==> src/rtl/psum_drain_fifo.sv <==
// Result drain for the bottom of a PE-array column: tracks FPU results in flight with a
// delay line, captures them as they emerge, and buffers them for a ready/valid consumer.
module psum_drain_fifo #(
    parameter int DATA_WIDTH = 32,
    parameter int PIPE_LAT   = 8,
    parameter int DEPTH      = 16,
    parameter int ADDR_W     = 4
) (
    input  logic                  i_clk,
    input  logic                  i_rest,
    input  logic                  i_issue,
    input  logic [DATA_WIDTH-1:0] i_psum,
    output logic                  o_stall,
    output logic [DATA_WIDTH-1:0] o_psum_data,
    output logic                  o_psum_valid,
    input  logic                  i_psum_ready,
    output logic [ADDR_W:0]       o_count,
    output logic                  o_empty,
    output logic                  o_full,
    output logic                  o_overflow
);
    localparam int IF_W  = $clog2(PIPE_LAT + 1);
    localparam int SUM_W = ((IF_W > ADDR_W + 1) ? IF_W : ADDR_W + 1) + 1;

    logic [PIPE_LAT-1:0]   dly_q, dly_d;
    logic [IF_W-1:0]       in_flight_q, in_flight_d;
    logic [ADDR_W-1:0]     wr_ptr_q, wr_ptr_d;
    logic [ADDR_W-1:0]     rd_ptr_q, rd_ptr_d;
    logic [ADDR_W:0]       count_q, count_d;
    logic                  overflow_q, overflow_d;
    logic [DATA_WIDTH-1:0] mem_q [DEPTH];

    logic                  cap;
    logic                  pop;
    logic                  push;
    logic [SUM_W-1:0]      occupancy;

    always_comb begin
        cap          = dly_q[PIPE_LAT-1];
        o_empty      = (count_q == '0);
        o_full       = (count_q == (ADDR_W+1)'(DEPTH));
        pop          = !o_empty && i_psum_ready;
        // A full FIFO can still accept a capture when the head leaves in the same cycle.
        push         = cap && (!o_full || pop);

        dly_d        = PIPE_LAT'({dly_q, i_issue});
        in_flight_d  = in_flight_q + IF_W'(i_issue) - IF_W'(cap);
        count_d      = count_q + (ADDR_W+1)'(push) - (ADDR_W+1)'(pop);
        wr_ptr_d     = push ? wr_ptr_q + ADDR_W'(1) : wr_ptr_q;
        rd_ptr_d     = pop  ? rd_ptr_q + ADDR_W'(1) : rd_ptr_q;
        overflow_d   = overflow_q || (cap && o_full && !pop);

        // Every issued operation already owns a slot, so stall on reserved space, not stored.
        occupancy    = SUM_W'(in_flight_q) + SUM_W'(count_q);
        o_stall      = (occupancy >= SUM_W'(DEPTH));

        o_psum_valid = !o_empty;
        o_psum_data  = o_empty ? '0 : mem_q[rd_ptr_q];
        o_count      = count_q;
        o_overflow   = overflow_q;
    end

    always_ff @(posedge i_clk) begin
        if (i_rest) begin
            dly_q       <= '0;
            in_flight_q <= '0;
            wr_ptr_q    <= '0;
            rd_ptr_q    <= '0;
            count_q     <= '0;
            overflow_q  <= 1'b0;
        end else begin
            dly_q       <= dly_d;
            in_flight_q <= in_flight_d;
            wr_ptr_q    <= wr_ptr_d;
            rd_ptr_q    <= rd_ptr_d;
            count_q     <= count_d;
            overflow_q  <= overflow_d;
        end
    end

    always_ff @(posedge i_clk) begin
        if (push) begin
            mem_q[wr_ptr_q] <= i_psum;
        end
    end
endmodule

==> config.mk <==
export PLATFORM = ihp-sg13g2
export DESIGN_NAME = psum_drain_fifo
export DESIGN_NICKNAME = d
export VERILOG_FILES = /design/src/rtl/psum_drain_fifo.sv
export SDC_FILE = /design/constraint.sdc
export NUM_CORES = 1
export LEC_CHECK = 0
export ABC_CLOCK_PERIOD_IN_PS = 1590
export BUFFER_PORTS_ARGS = -buffer_cell sg13g2_buf_2
export CELL_PAD_IN_SITES_DETAIL_PLACEMENT = 1
export CELL_PAD_IN_SITES_GLOBAL_PLACEMENT = 2
export CORE_UTILIZATION = 48
export DETAILED_ROUTE_END_ITERATION = 8
export PLACE_DENSITY = 0.83
export SYNTH_ARGS = -nofsm -noshare
export SYNTH_HDL_FRONTEND = slang
export SYNTH_SLANG_ARGS = --single-unit
==> constraint.sdc <==
create_clock -name i_clk -period 1.59 [get_ports i_clk]
set_input_delay 0.318 -clock i_clk [delete_from_list [all_inputs] [get_ports i_clk]]
set_output_delay 0.318 -clock i_clk [all_outputs]
set_load 0.03 [all_outputs]
# --- After elaboration in Yosys (flattened, before gate mapping) ---
# Memories as Yosys holds them, arrays and structs flattened. A register that Yosys moved wholly into a read port is not among the register bits.
# Index checks and enable logic that the tools add are counted.
totals:
  mem_count: 1
  ff_bits: 26
  output_inout_bits: 42
  mem_bits_rw: 512
  input_bits: 36
mem_list:
  columns: ["name", "depth", "word_bits", "read_ports", "rd_ports_with_merged_regs", "wr", "line_no", "source"]
  rows:
  - ["mem_q", 16, 32, 1, 1, 1, "31", "logic [DATA_WIDTH-1:0] mem_q [DEPTH];"]
op_classes:
  magnitude_cmp: 1
  n_eq_ne: 1
  n_mux: 5
  addsub: 7
  reduce_logical: 10
op_table:
  columns: ["op", "n"]
  rows:
  - ["$mux W32", 1]
  - ["$add A4 B1 Y4 const B", 2]
  - ["$mux W4", 2]
  - ["$add A4 B5 Y6", 1]
  - ["$ge A6 B5 Y1 const B", 1]
  - ["$add A5 B1 Y5", 1]
  - ["$eq A5 B5 Y1 const B", 1]
  - ["$logic_not A5 Y1", 1]
  - ["$sub A5 B1 Y5", 1]
  - ["$add A4 B1 Y4", 1]
  - ["$logic_and A1 B1 Y1", 4]
  - ["$sub A4 B1 Y4", 1]
  - ["$logic_not A1 Y1", 3]
  - ["$logic_or A1 B1 Y1", 2]
  - ["$mux W1", 2]

# --- Depth between registers and ports, before layout ---
# Gate-level depths: netlist of the first run.
logic_depth:
  word_depth: 7
  mapped_depth: 9

# --- Least setup slack after synthesis of the first run ---
# OpenSTA, ideal clock, no wires.
synth_timing:
  path_type: "register -> output"
  from: "register count_q[3], in the netlist o_count[3]"
  to: "output o_psum_data[23]"
  required_time_ns: 1.272
  slack_ns: 0.161
  stages_incl_launch_ff: 8
  t_arrival_ns: 1.111
  cell_sequence: "dfrbpq_1 buf_16 or4_1 buf_4 nor2_1 buf_2 buf_2 a21oi_1"
synth_via:
  elab_chain_len: 2
synth_rtl:
  columns: ["element", "line_no", "source"]
  rows:
  - ["from (decl)", "29", "logic [ADDR_W:0] count_q, count_d;"]
  - ["from (signal assigned)", "76", "count_q <= count_d;"]
  - ["$logic_not A5 Y1", "40", "o_empty = (count_q == '0);"]
  - ["named net o_empty", "18", "output logic o_empty,"]
  - ["$mux W32", "58", "o_psum_data = o_empty ? '0 : mem_q[rd_ptr_q];"]
  - ["to (decl)", "14", "output logic [DATA_WIDTH-1:0] o_psum_data,"]
# The timed path passes the listed nets, and every way through them passes these cells.

==> results of run 1 <==
==> power breakdown <==
| part | internal (uW) | switching, uW |
|---|---|---|
| Clock | 8850 | 4270 |
| Combinational | 1120 | 813 |
| Sequential | 18600 | 28.6 |
| Total | 28500 | 5110 |
==> Yosys cell counts, types with 4 or more instances <==
| library cell | count |
|---|---|
| buf_16 | 35 |
| buf_8 | 40 |
| inv_1 | 7 |
| nand2_1 | 41 |
| a21oi_1 | 36 |
| buf_2 | 38 |
| nand4_1 | 5 |
| nand3_1 | 15 |
| mux2_1 | 581 |
| mux4_1 | 128 |
| nand2b_1 | 35 |
| nor2_1 | 27 |
| buf_1 | 79 |
| dfrbpq_1 | 542 |
| nor2b_1 | 17 |
| buf_4 | 9 |
| nor4_1 | 4 |
| o21ai_1 | 6 |
| nor3_1 | 4 |
| xnor2_1 | 6 |
==> placed cells by master, fill, tap and decap left out, types with 3 or more instances in the layout <==
cell,n
nand4_1,5
nor2b_1,17
a21oi_1,9
nor2_1,26
buf_2,90
nand3_1,15
buf_16,129
o21ai_1,6
dfrbpq_2,8
tiehi,542
nor4_1,4
dfrbpq_1,534
nor3_2,3
a221oi_1,3
nor3_1,3
buf_4,45
a21oi_2,29
inv_1,6
mux2_2,5
buf_1,145
mux2_1,576
mux4_1,128
buf_8,82
or4_1,3
nand2_1,23
or2_1,3
nand2b_1,35
a22oi_1,3
nand2_2,19
xnor2_1,6
==> registers in the layout, indices dropped and copies added (netlist names), named ones only <==
signal / flops
o_overflow: 1
in_flight_q: 4
o_count: 5
wr_ptr_q: 4
rd_ptr_q: 4
mem_q: 512
dly_q: 8
==> worst paths after layout <==
check / start / to / slack [ns]
worst min-delay path: i_issue / dly_q[0] / 0.16
worst max-delay path: register / o_psum_data[4] / -0.19
worst max register to register: o_count[0] / mem_q[13][31] / 0.13
worst min register to register: dly_q[0] / dly_q[1] / 0.26
==> layout make-up <==
| type | instances | share of cell area, % |
|---|---|---|
| repair buffers | 394 | 10.1 |
| clock inverters | 1 | 0.0124 |
| inverters | 8 | 0.0991 |
| clock buffers | 97 | 7.51 |
| multi-input cells | 934 | 30.2 |
| tie cells | 542 | 6.71 |
| diodes | 1 | 0.00929 |
| flip-flops and latches | 542 | 45.3 |
==> cell families after synthesis <==
| group | after synthesis | synth area share [%] |
|---|---|---|
| other cells | 1 | 0.0152 |
| buf+inv | 209 | 7.60 |
| flops | 542 | 55.7 |
| mux | 709 | 32.3 |
| simple gates | 167 | 3.09 |
| xor+xnor | 7 | 0.213 |
| compound gates | 51 | 1.05 |
==> what timing repair did <==
action	in CTS	in global routing
pin swaps	32	16
resized for setup	199	64
hold endpoints to repair	0	0
setup buffers	27	16
hold buffers	0	0
setup endpoints to repair	53	176
==> routing by layer <==
layer / wire length, um / GRT usage, % / part of all wire [%] / up-vias
Metal5: 0 / 0 / 0 / -
Metal4: 409 / 0.0789 / 0.47 / 0
Metal3: 38100 / 15.1 / 43 / 52
Metal2: 49100 / 23.0 / 56 / 6951
Metal1: - / - / - / 7797
==> stage by stage <==
step,hold WS (ns),setup slack (ns),cells,utilization [%]
final,0.164,-0.191,2519,59.3
after global routing,0.101,-0.318,2518,59.3
after CTS,0.108,-0.257,2504,58.8
after detailed placement,0.253,-0.0527,2379,52.4
after global placement,0.250,-0.000423,2379,52.4
after floorplan,0.246,0.161,2227,-
==> key figures, run 1 <==
Setup path
  – Reg2Reg Depth: 9
  – CP bufs+invs: 5
  – Critical path class: register to output port
  – CP Data Required Time: 1.27 ns
  – Crit end category: output port
  – WP depth: 9
  – Arrival @ worst endpoint: 1.46 ns
  – Critical-path top delay cell: mux4_1
  – CP top delay family: buffers and inverters
  – Crit-path max cell delay: 0.25 ns
  – Startpoint Class: register
  – Largest fanout on the critical path: 5
  – CP cell instances: buf_4 > buf_8 > buf_16 > buf_16 > mux4_1 > mux2_1 > nand2b_1 > a21oi_2 > buf_8

Final layout
  – Multi-input gate area: 17700 um^2
  – FF/Latch Area: 26600 um^2
  – FILL cells: 5379
  – Syn-to-layout area delta: 22.9%
  – Fin nets: 2543
  – Share of cells above drive strength 1: 16.6%
  – Final instance area: 58600 um^2

Clocking
  – Clock buffer count from CTS: 85
  – Buffer depth of the longest clock path: 3
  – H-tree depth: 4
  – Root buf cell: buf_16
  – Clock sink count: 542
  – TritonCTS clock tree: done
  – Worst-Skew Late Latency: 0.34 ns
  – Reg clk slew, reported paths: 0.02 ns

Global route
  – GRT overflow: 0
  – Vias in the first global route: 17023
  – GRT Util Overall: 9.39%
  – First-pass GRT wire length: 133000 um
  – Largest net degree at the start of global routing: 17
  – Antenna violations before repair: 0

Route
  – Average routed wire per standard cell: 34.8 um
  – Final antenna-violating net count: 0
  – Final wirelength: 87700 um
  – Vias/cell: 5.88
  – First DRT Iteration DRCs: 559
  – # DRC: 0
  – DRT Pass-1 Iters: 4
  – Via count: 14800

Outcome
  – Failing checks: fanout limit, setup timing
  – Outcome: finished with violations

Floorplan
  – Num tapcells: 0
  – Starting Density: 48.3%
  – Full die area: 123000 um^2
  – # IOs: 78
  – FP Rows: 83
  – Die height: 350 um
  – Core ar.: 98800 um^2
  – Die width: 350 um

Synthesis
  – Syn Inst Count: 1686
  – Sequential-to-total area share from yosys stat: 55.7%
  – Share of the synthesized area in the top cell type: 55.7%
  – Top cells by area, synth: dfrbpq_1 56%, mux2_1 22%, mux4_1 10%, buf_16 3.3%, buf_8 2.0%
  – Mapped cell area: 47700 um^2
  – Ys Warns: 1
  – FF+latch count, synth: 542
  – Post-synthesis average cell area: 28.3 um^2
  – Synth cell types: 38
  – Ys flop type: dfrbpq_1
  – Leading area contributor after synthesis: dfrbpq_1

Power
  – PD cells: 574 nW/um^2
  – VDD IR-drop max: 0.00749 V
  – Final Power: 33600 uW
  – Leakage power total: 2.78 uW

STA
  – Fin. Hold Viols: 0
  – Final Cycle Share: 112%
  – FMAX: 562 MHz
  – Final min period: 1.78 ns
  – Worst slew pin tran: 0.346 ns
  – Rel. slew slack: 86.2%
  – Max-fanout violation count: 1
  – Final Worst Setup Slack: -0.191 ns
  – Final Slew Violations: 0
  – Unrepaired setup endpoints after global routing: yes
  – Setup tns final: -4.63 ns
  – Clock Skew: 0.0139 ns
  – Setup Viol. Count Final: 33

Placed design
  – # port buffers: 77
  – Detail Placement HPWL: 63200 um
  – Dpl cell area: 51800 um^2
  – Gpl congestion: 0.454

Hold path
  – Worst hold path type: input port to register
  – Hold path cells: 2

Job
  – Max cap viols: 0
Power figures use the tool's default switching activity.
==> run 2, diff against run 1 <==
- ABC_AREA: not set -> 1
- CORE_UTILIZATION: 48 -> 42
- PLACE_DENSITY: 0.83 -> 0.82
==> run 2 against run 1 <==
Net effect:
- the run still ends with fanout limit, setup timing unresolved
- non-clock buffer count increased by 263
- critical path depth increased by 1
- clock skew decreased by 0.0039 ns
- sequential share of layout area decreased by 4.2 points
- synthesized cell count increased by 74%
- final area increased by 10%
- maximum frequency decreased by 8.2%
- clock power about the same
- global-route usage increased by 1.1 points
- critical endpoint is now o_psum_data[9]
==> key figures, run 2 <==
Placed design
  – # port buffers: 77 (unchanged)
  – Detail Placement HPWL: 84400 um (was 63200 um)
  – Gpl congestion: 0.479 (was 0.454)

Global route
  – Vias in the first global route: 24109 (was 17023)
  – Largest net degree at the start of global routing: 17 (unchanged)
  – GRT Util Overall: 10.5% (was 9.39%)
  – GRT overflow: 0 (unchanged)
  – Antenna violations before repair: 0 (unchanged)
  – First-pass GRT wire length: 175000 um (was 133000 um)

Final layout
  – FILL cells: 7381 (was 5379)
  – Antenna cells: 0 (was 1)
  – Multi-input gate area: 17200 um^2 (was 17700 um^2)
  – Most frequent cells in the layout: 776 x o21ai_1, 542 x tiehi, 535 x dfrbpq_1, 407 x nand2_1, 254 x a21oi_1 (was 576 x mux2_1, 542 x tiehi, 534 x dfrbpq_1, 145 x buf_1, 129 x buf_16)
  – Share of cells above drive strength 1: 18.9% (was 16.6%)
  – Top reg by flops: mem_q (unchanged)
  – Syn-to-layout area delta: 32.0% (was 22.9%)
  – FF/Latch Area: 26600 um^2 (about the same)
  – Largest register FFs: 512 (unchanged)
  – Fin nets: 3976 (was 2543)
  – Commonest non-fill, non-tap cell in the layout: o21ai_1 (was mux2_1)
  – Final design utilization: 56.3% (was 59.3%)

Synthesis
  – Post-synth top cells: 776 x o21ai_1, 542 x dfrbpq_1, 429 x nand2_1, 295 x a21oi_1, 224 x inv_1 (was 581 x mux2_1, 542 x dfrbpq_1, 128 x mux4_1, 79 x buf_1, 41 x nand2_1)
  – Synth cell types: 30 (was 38)
  – FF+latch count, synth: 542 (unchanged)
  – Mapped cell area: 48900 um^2 (was 47700 um^2)
  – Post-synthesis average cell area: 16.7 um^2 (was 28.3 um^2)
  – Ys flop type: dfrbpq_1 (unchanged)
  – Syn Inst Count: 2926 (was 1686)
  – Sequential-to-total area share from yosys stat: 54.3% (was 55.7%)
  – Leading area contributor after synthesis: dfrbpq_1 (unchanged)
  – Top cells by area, synth: dfrbpq_1 54%, o21ai_1 14%, nand2_1 6.4%, buf_8 5.5%, a21oi_1 5.5% (was dfrbpq_1 56%, mux2_1 22%, mux4_1 10%, buf_16 3.3%, buf_8 2.0%)
  – Count leader, synth: o21ai_1 (was mux2_1)
  – Share of the synthesized area in the top cell type: 54.3% (was 55.7%)
  – Ys Warns: 1 (unchanged)

Route
  – Final antenna-violating net count: 0 (unchanged)
  – # DRC: 0 (unchanged)
  – Final wirelength: 119000 um (was 87700 um)
  – DRT Pass-1 Iters: 5 (was 4)
  – First DRT Iteration DRCs: 1084 (was 559)
  – Average routed wire per standard cell: 30.1 um (was 34.8 um)
  – Via count: 23045 (was 14800)
  – Vias/cell: 5.83 (was 5.88)

Power
  – Final Power: 38200 uW (was 33600 uW)
  – PD cells: 592 nW/um^2 (was 574 nW/um^2)
  – Leakage power total: 3.24 uW (was 2.78 uW)
  – VDD IR-drop max: 0.0106 V (was 0.00749 V)

STA
  – Final min period: 1.94 ns (was 1.78 ns)
  – Hold slack: 0.163 ns (was 0.164 ns)
  – Setup Viol. Count Final: 57 (was 33)
  – Final Cycle Share: 122% (was 112%)
  – Worst slew pin tran: 0.306 ns (was 0.346 ns)
  – Clock Skew: 0.0100 ns (was 0.0139 ns)
  – Fin. Hold Viols: 0 (unchanged)
  – FMAX: 516 MHz (was 562 MHz)
  – Unrepaired setup endpoints after global routing: yes (unchanged)
  – Final Slew Violations: 0 (unchanged)
  – Rel. slew slack: 87.8% (was 86.2%)
  – Final Worst Setup Slack: -0.349 ns (was -0.191 ns)
  – Max-fanout violation count: 1 (unchanged)

Clocking
  – Hold_buf cts: 0 (unchanged)
  – Reg clk slew, reported paths: 0.02 ns (about the same)
  – TritonCTS clock tree: done (unchanged)
  – Clock sink count: 542 (unchanged)
  – Worst-Skew Late Latency: 0.34 ns (about the same)
  – H-tree depth: 4 (unchanged)
  – Root buf cell: buf_16 (unchanged)
  – Clock buffer count from CTS: 85 (unchanged)
  – Buffer depth of the longest clock path: 3 (unchanged)

Setup path
  – Largest fanout on the critical path: 6 (was 5)
  – Crit path to: o_psum_data[9] (was o_psum_data[4])
  – CP Data Required Time: 1.27 ns (about the same)
  – Arrival @ worst endpoint: 1.62 ns (was 1.46 ns)
  – Reg2Reg Depth: 15 (was 9)
  – RR Startpoint: o_count[3] (was o_count[0])
  – Startpoint Class: register (unchanged)
  – Critical path class: register to output port (unchanged)
  – Crit end category: output port (unchanged)
  – Worst r2r dst: mem_q[10][4] (was mem_q[13][31])
  – R2R setup slack: -0.05 ns (was 0.13 ns)

Floorplan
  – FP Rows: 89 (was 83)
  – # IOs: 78 (unchanged)
  – Die height: 376 um (was 350 um)
  – Num tapcells: 0 (unchanged)
  – Starting Density: 42.6% (was 48.3%)
  – Core ar.: 115000 um^2 (was 98800 um^2)
  – Die width: 376 um (was 350 um)
  – Full die area: 142000 um^2 (was 123000 um^2)

Outcome
  – Outcome: finished with violations (unchanged)
  – Failing checks: fanout limit, setup timing (unchanged)

Hold path
  – Worst hold path type: input port to register (unchanged)

Job
  – Max cap viols: 0 (unchanged)
## run 2: cell types whose count changed in the layout (fill, tap and decap cells not counted), sizes merged, moves of 108 or more
| cell | delta |
|---|---|
| a21o | +108 |
| a21oi | +257 |
| buf | +263 |
| inv | +223 |
| mux2 | -581 |
| mux4 | -128 |
| nand2 | +488 |
| o21ai | +770 |
## run 2: worst max-delay path, cell delays in order (launching register included)
cell,delay (ns)
dfrbpq_2,0.24
inv_4,0.07
buf_16,0.09
buf_2,0.09
buf_8,0.07
a21o_1,0.08
a21oi_1,0.05
o21ai_1,0.16
nand3_1,0.14
a21oi_2,0.16
buf_8,0.12
## run 2: metrics by stage
stage          std cells  area (um^2)  setup TNS, ns  worst slack (ns)
2_1_floorplan       3467        52800              0            0.0784
4_1_cts             3911        61600         -10.96            -0.393
3_3_place_gp        3778        55200          -2.57            -0.159
6_report            3951        64500          -9.14            -0.349
3_5_place_dp        3780        55200          -6.48            -0.247
5_1_grt             3951        64500         -27.64            -0.496
## run 2: how the worst min path moves through the flow
| stage | cells after the start | to | slack (ns) | from |
|---|---|---|---|---|
| 6_report | 3 | dly_q[0] | 0.16 | i_issue |
| 5_1_grt | 3 | dly_q[0] | 0.10 | i_issue |
| 4_1_cts | 3 | dly_q[0] | 0.09 | i_issue |
| 3_5_place_dp | 1 | dly_q[1] | 0.26 | dly_q[0] |
| 3_3_place_gp | 1 | dly_q[1] | 0.25 | dly_q[0] |
| 2_1_floorplan | 1 | dly_q[1] | 0.25 | dly_q[0] |
## run 2: routing by layer
layer | GRT usage [%] | routed length (um)
Metal2 | 26.1 | 66000
Metal3 | 16.4 | 50000
Metal4 | 0.187 | 2920
Metal5 | 0 | 0
## run 2: cell families after synthesis
logic type / count (synthesis) / synth area share, %
xor gates and xnor gates: 6 / 0.178
other: 1 / 0.0148
buffers and inverters: 502 / 11.1
DFF: 542 / 54.3
and+or+nand+nor: 688 / 11.5
AOI/OAI and AO/OA: 1187 / 22.9
## run 2: timing repair
action	CTS	global route
gates cloned	0	0
gates resized for setup	201	311
setup endpoints to repair	95	441
setup buffers	34	51
pin swaps	96	78
## run 2: cell type report
class,count,share of cell area (%)
clock buffer,97,6.82
clock inverter,1,0.0112
inverter,231,2.02
multi-input combinational,1881,26.7
sequential,542,41.2
tie,542,6.10
timing repair buffer,657,17.2
## run 2: power by group
group | total (uW) | internal, uW | switching, uW
clock network | 13200 | 8850 | 4390
registers | 18700 | 18600 | 87.9
logic | 6210 | 2930 | 3280
==> run 3, diff against run 2 <==
- CORE_UTILIZATION: 42 -> 25
- PLACE_DENSITY: 0.82 -> 0.53
- TNS_END_PERCENT: not set -> 30
==> run 3 against run 2 <==
Net effect:
- the flow still finishes with violations (fanout limit, setup timing)
- setup slack worse by 0.016 ns
- global-route usage is 3.5 points lower
- first-iteration DRC count is 36% lower
- critical path depth is 1 higher
- cell count stayed put
- final area is 0.58% lower
- non-clock buffer count stayed put
- register-to-register slack worse by 0.03 ns
- combinational power is 3% lower
- critical path type unchanged
- critical endpoint is now o_psum_data[5]
==> key figures, run 3 (synthesis results as in run 2) <==
Placed design
  – Gpl congestion: 0.462 (was 0.479)
  – Detail Placement HPWL: 92300 um (was 84400 um)
  – # port buffers: 77 (unchanged)
  – Dpl cell area: 56300 um^2 (was 55200 um^2)
  – Placed Cells: 3799 (was 3780)

STA
  – Unrepaired setup endpoints after global routing: yes (unchanged)
  – Setup tns final: -9.50 ns (was -9.14 ns)
  – Max-fanout violation count: 1 (unchanged)
  – Clock Skew: 0.00776 ns (was 0.0100 ns)
  – Final Worst Setup Slack: -0.366 ns (was -0.349 ns)
  – FMAX: 511 MHz (was 516 MHz)
  – Final Slew Violations: 0 (unchanged)
  – Setup Viol. Count Final: 33 (was 57)
  – Final min period: 1.96 ns (was 1.94 ns)
  – Rel. slew slack: 89.2% (was 87.8%)
  – Worst slew pin tran: 0.272 ns (was 0.306 ns)
  – Final Cycle Share: 123% (was 122%)
  – Fin. Hold Viols: 0 (unchanged)
  – Hold slack: 0.155 ns (was 0.163 ns)

Route
  – # DRC: 0 (unchanged)
  – First DRT Iteration DRCs: 692 (was 1084)
  – Average routed wire per standard cell: 31.1 um (was 30.1 um)
  – Metal2 WL: 63800 um (was 66000 um)
  – Vias/cell: 5.60 (was 5.83)
  – Metal3 wire length: 58100 um (was 50000 um)
  – DRT Pass-1 Iters: 4 (was 5)
  – Via count: 22122 (was 23045)
  – Final antenna-violating net count: 0 (unchanged)
  – Final wirelength: 123000 um (was 119000 um)
  – Metal4 routed WL: 922 um (was 2920 um)

Floorplan
  – Num tapcells: 0 (unchanged)
  – Die width: 477 um (was 376 um)
  – Starting Density: 25.2% (was 42.6%)
  – Full die area: 228000 um^2 (was 142000 um^2)
  – FP Rows: 116 (was 89)
  – Die height: 477 um (was 376 um)
  – # IOs: 78 (unchanged)
  – Core ar.: 194000 um^2 (was 115000 um^2)

Final layout
  – Share of cells above drive strength 1: 18.2% (was 18.9%)
  – Top reg by flops: mem_q (unchanged)
  – Syn-to-layout area delta: 31.2% (was 32.0%)
  – Largest register FFs: 512 (unchanged)
  – Final instance area: 64200 um^2 (was 64500 um^2)
  – Commonest non-fill, non-tap cell in the layout: o21ai_1 (unchanged)
  – Final design utilization: 33.1% (was 56.3%)
  – Most frequent cells in the layout: 776 x o21ai_1, 542 x tiehi, 535 x dfrbpq_1, 425 x nand2_1, 254 x a21oi_1 (was 776 x o21ai_1, 542 x tiehi, 535 x dfrbpq_1, 407 x nand2_1, 254 x a21oi_1)
  – Fin nets: 3976 (unchanged)
  – Layout Cells excl Fill: 3951 (unchanged)
  – Antenna cells: 0 (unchanged)

Setup path
  – Largest fanout on the critical path: 8 (was 6)
  – Critical-path top delay cell: dfrbpq_2 (unchanged)
  – Crit-path most repeated cell: buf_16 (was buf_8)
  – RR Startpoint: o_count[1] (was o_count[3])
  – Startpoint Class: register (unchanged)
  – Crit-path max cell delay: 0.22 ns (was 0.24 ns)
  – CP cell instances: inv_4 > buf_16 > buf_16 > buf_4 > buf_16 > o21ai_1 > a21oi_1 > o21ai_1 > nand3_1 > a21oi_2 > buf_8 (was inv_4 > buf_16 > buf_2 > buf_8 > a21o_1 > a21oi_1 > o21ai_1 > nand3_1 > a21oi_2 > buf_8)
  – Arrival @ worst endpoint: 1.64 ns (was 1.62 ns)
  – Critical path class: register to output port (unchanged)
  – CP Data Required Time: 1.27 ns (about the same)
  – R2R setup slack: -0.08 ns (was -0.05 ns)
  – Crit end category: output port (unchanged)
  – Reg2Reg Depth: 17 (was 15)

Clocking
  – Reg clk slew, reported paths: 0.03 ns (was 0.02 ns)
  – Clock sink count: 542 (unchanged)
  – Root buf cell: buf_16 (unchanged)
  – Buffer depth of the longest clock path: 3 (unchanged)
  – Worst-Skew Late Latency: 0.35 ns (was 0.34 ns)
  – H-tree depth: 4 (unchanged)
  – Hold_buf cts: 0 (unchanged)
  – Clock buffer count from CTS: 85 (unchanged)
  – TritonCTS clock tree: done (unchanged)

Power
  – PD cells: 596 nW/um^2 (was 592 nW/um^2)
  – VDD IR-drop max: 0.0144 V (was 0.0106 V)
  – Leakage power total: 8.19 uW (was 3.24 uW)

Outcome
  – Outcome: finished with violations (unchanged)
  – Failing checks: fanout limit, setup timing (unchanged)

Global route
  – Antenna violations before repair: 0 (unchanged)
  – Vias in the first global route: 24185 (was 24109)
  – GRT overflow: 0 (unchanged)
  – GRT Util Overall: 6.92% (was 10.5%)
  – Largest net degree at the start of global routing: 17 (unchanged)
  – First-pass GRT wire length: 182000 um (was 175000 um)

Hold path
  – Worst hold path type: input port to register (unchanged)
  – Hold path start: i_issue (unchanged)
  – Hold path cells: 3 (unchanged)

Job
  – Max cap viols: 0 (unchanged)
==> run 3: changes by cell type in the layout (fill, tap and decap cells not counted) <==
cell,previous run,this run
buf_8,173,183
buf_4,68,81
nand2_1,407,425
buf_1,199,207
buf_2,145,128
buf_16,169,155
nand2_2,123,105
==> run 3: stage by stage <==
step	setup WS, ns	total power, uW
2_1_floorplan	0.0784	21600
3_3_place_gp	-0.212	23900
3_5_place_dp	-0.186	23900
4_1_cts	-0.459	38100
5_1_grt	-0.577	39600
6_report	-0.366	38200
==> run 3: worst max-delay path: cells and delay by family, from the launching register on <==
kind | cells | cell delay (ns)
and+or+nand+nor | 1 | 0.16
AOI/OAI and AO/OA | 4 | 0.39
buffers and inverters | 6 | 0.51
DFF | 1 | 0.22
==> run 3: repair_timing <==
| action | 4_1_cts | 5_1_grt |
|---|---|---|
| pin swaps | 82 | 110 |
| gates cloned | 0 | 0 |
| setup endpoints to repair | 61 | 351 |
| resized for setup | 137 | 234 |
| setup buffers | 18 | 45 |
==> run 3: final timing paths <==
path	endpoint
worst max-delay path	o_psum_data[5]
worst min-delay path	dly_q[0]
worst max register to register	wr_ptr_q[2]
worst min register to register	dly_q[5]
==> run 3: metal layers <==
layer | GRT usage (%) | part of all wire, %
Metal2 | 15.8 | 52
Metal3 | 12.1 | 47
Metal4 | 0.0146 | 0.75
Metal5 | 0 | 0.0065
==> run 3: power breakdown <==
part / internal, uW / total, uW / switching (uW)
Combinational: 2780 / 6050 / 3270
Clock: 8860 / 13400 / 4570
Sequential: 18600 / 18700 / 80.7
==> run 3: area by class of cell <==
cell class | instances | area [um^2]
Fill cell | 13667 | 129000
Sequential cell | 542 | 26600
Multi-Input combinational cell | 1881 | 17200
Timing Repair Buffer | 657 | 10800
Clock buffer | 97 | 4400
Tie cell | 542 | 3930
Inverter | 231 | 1300
Clock inverter | 1 | 7.26
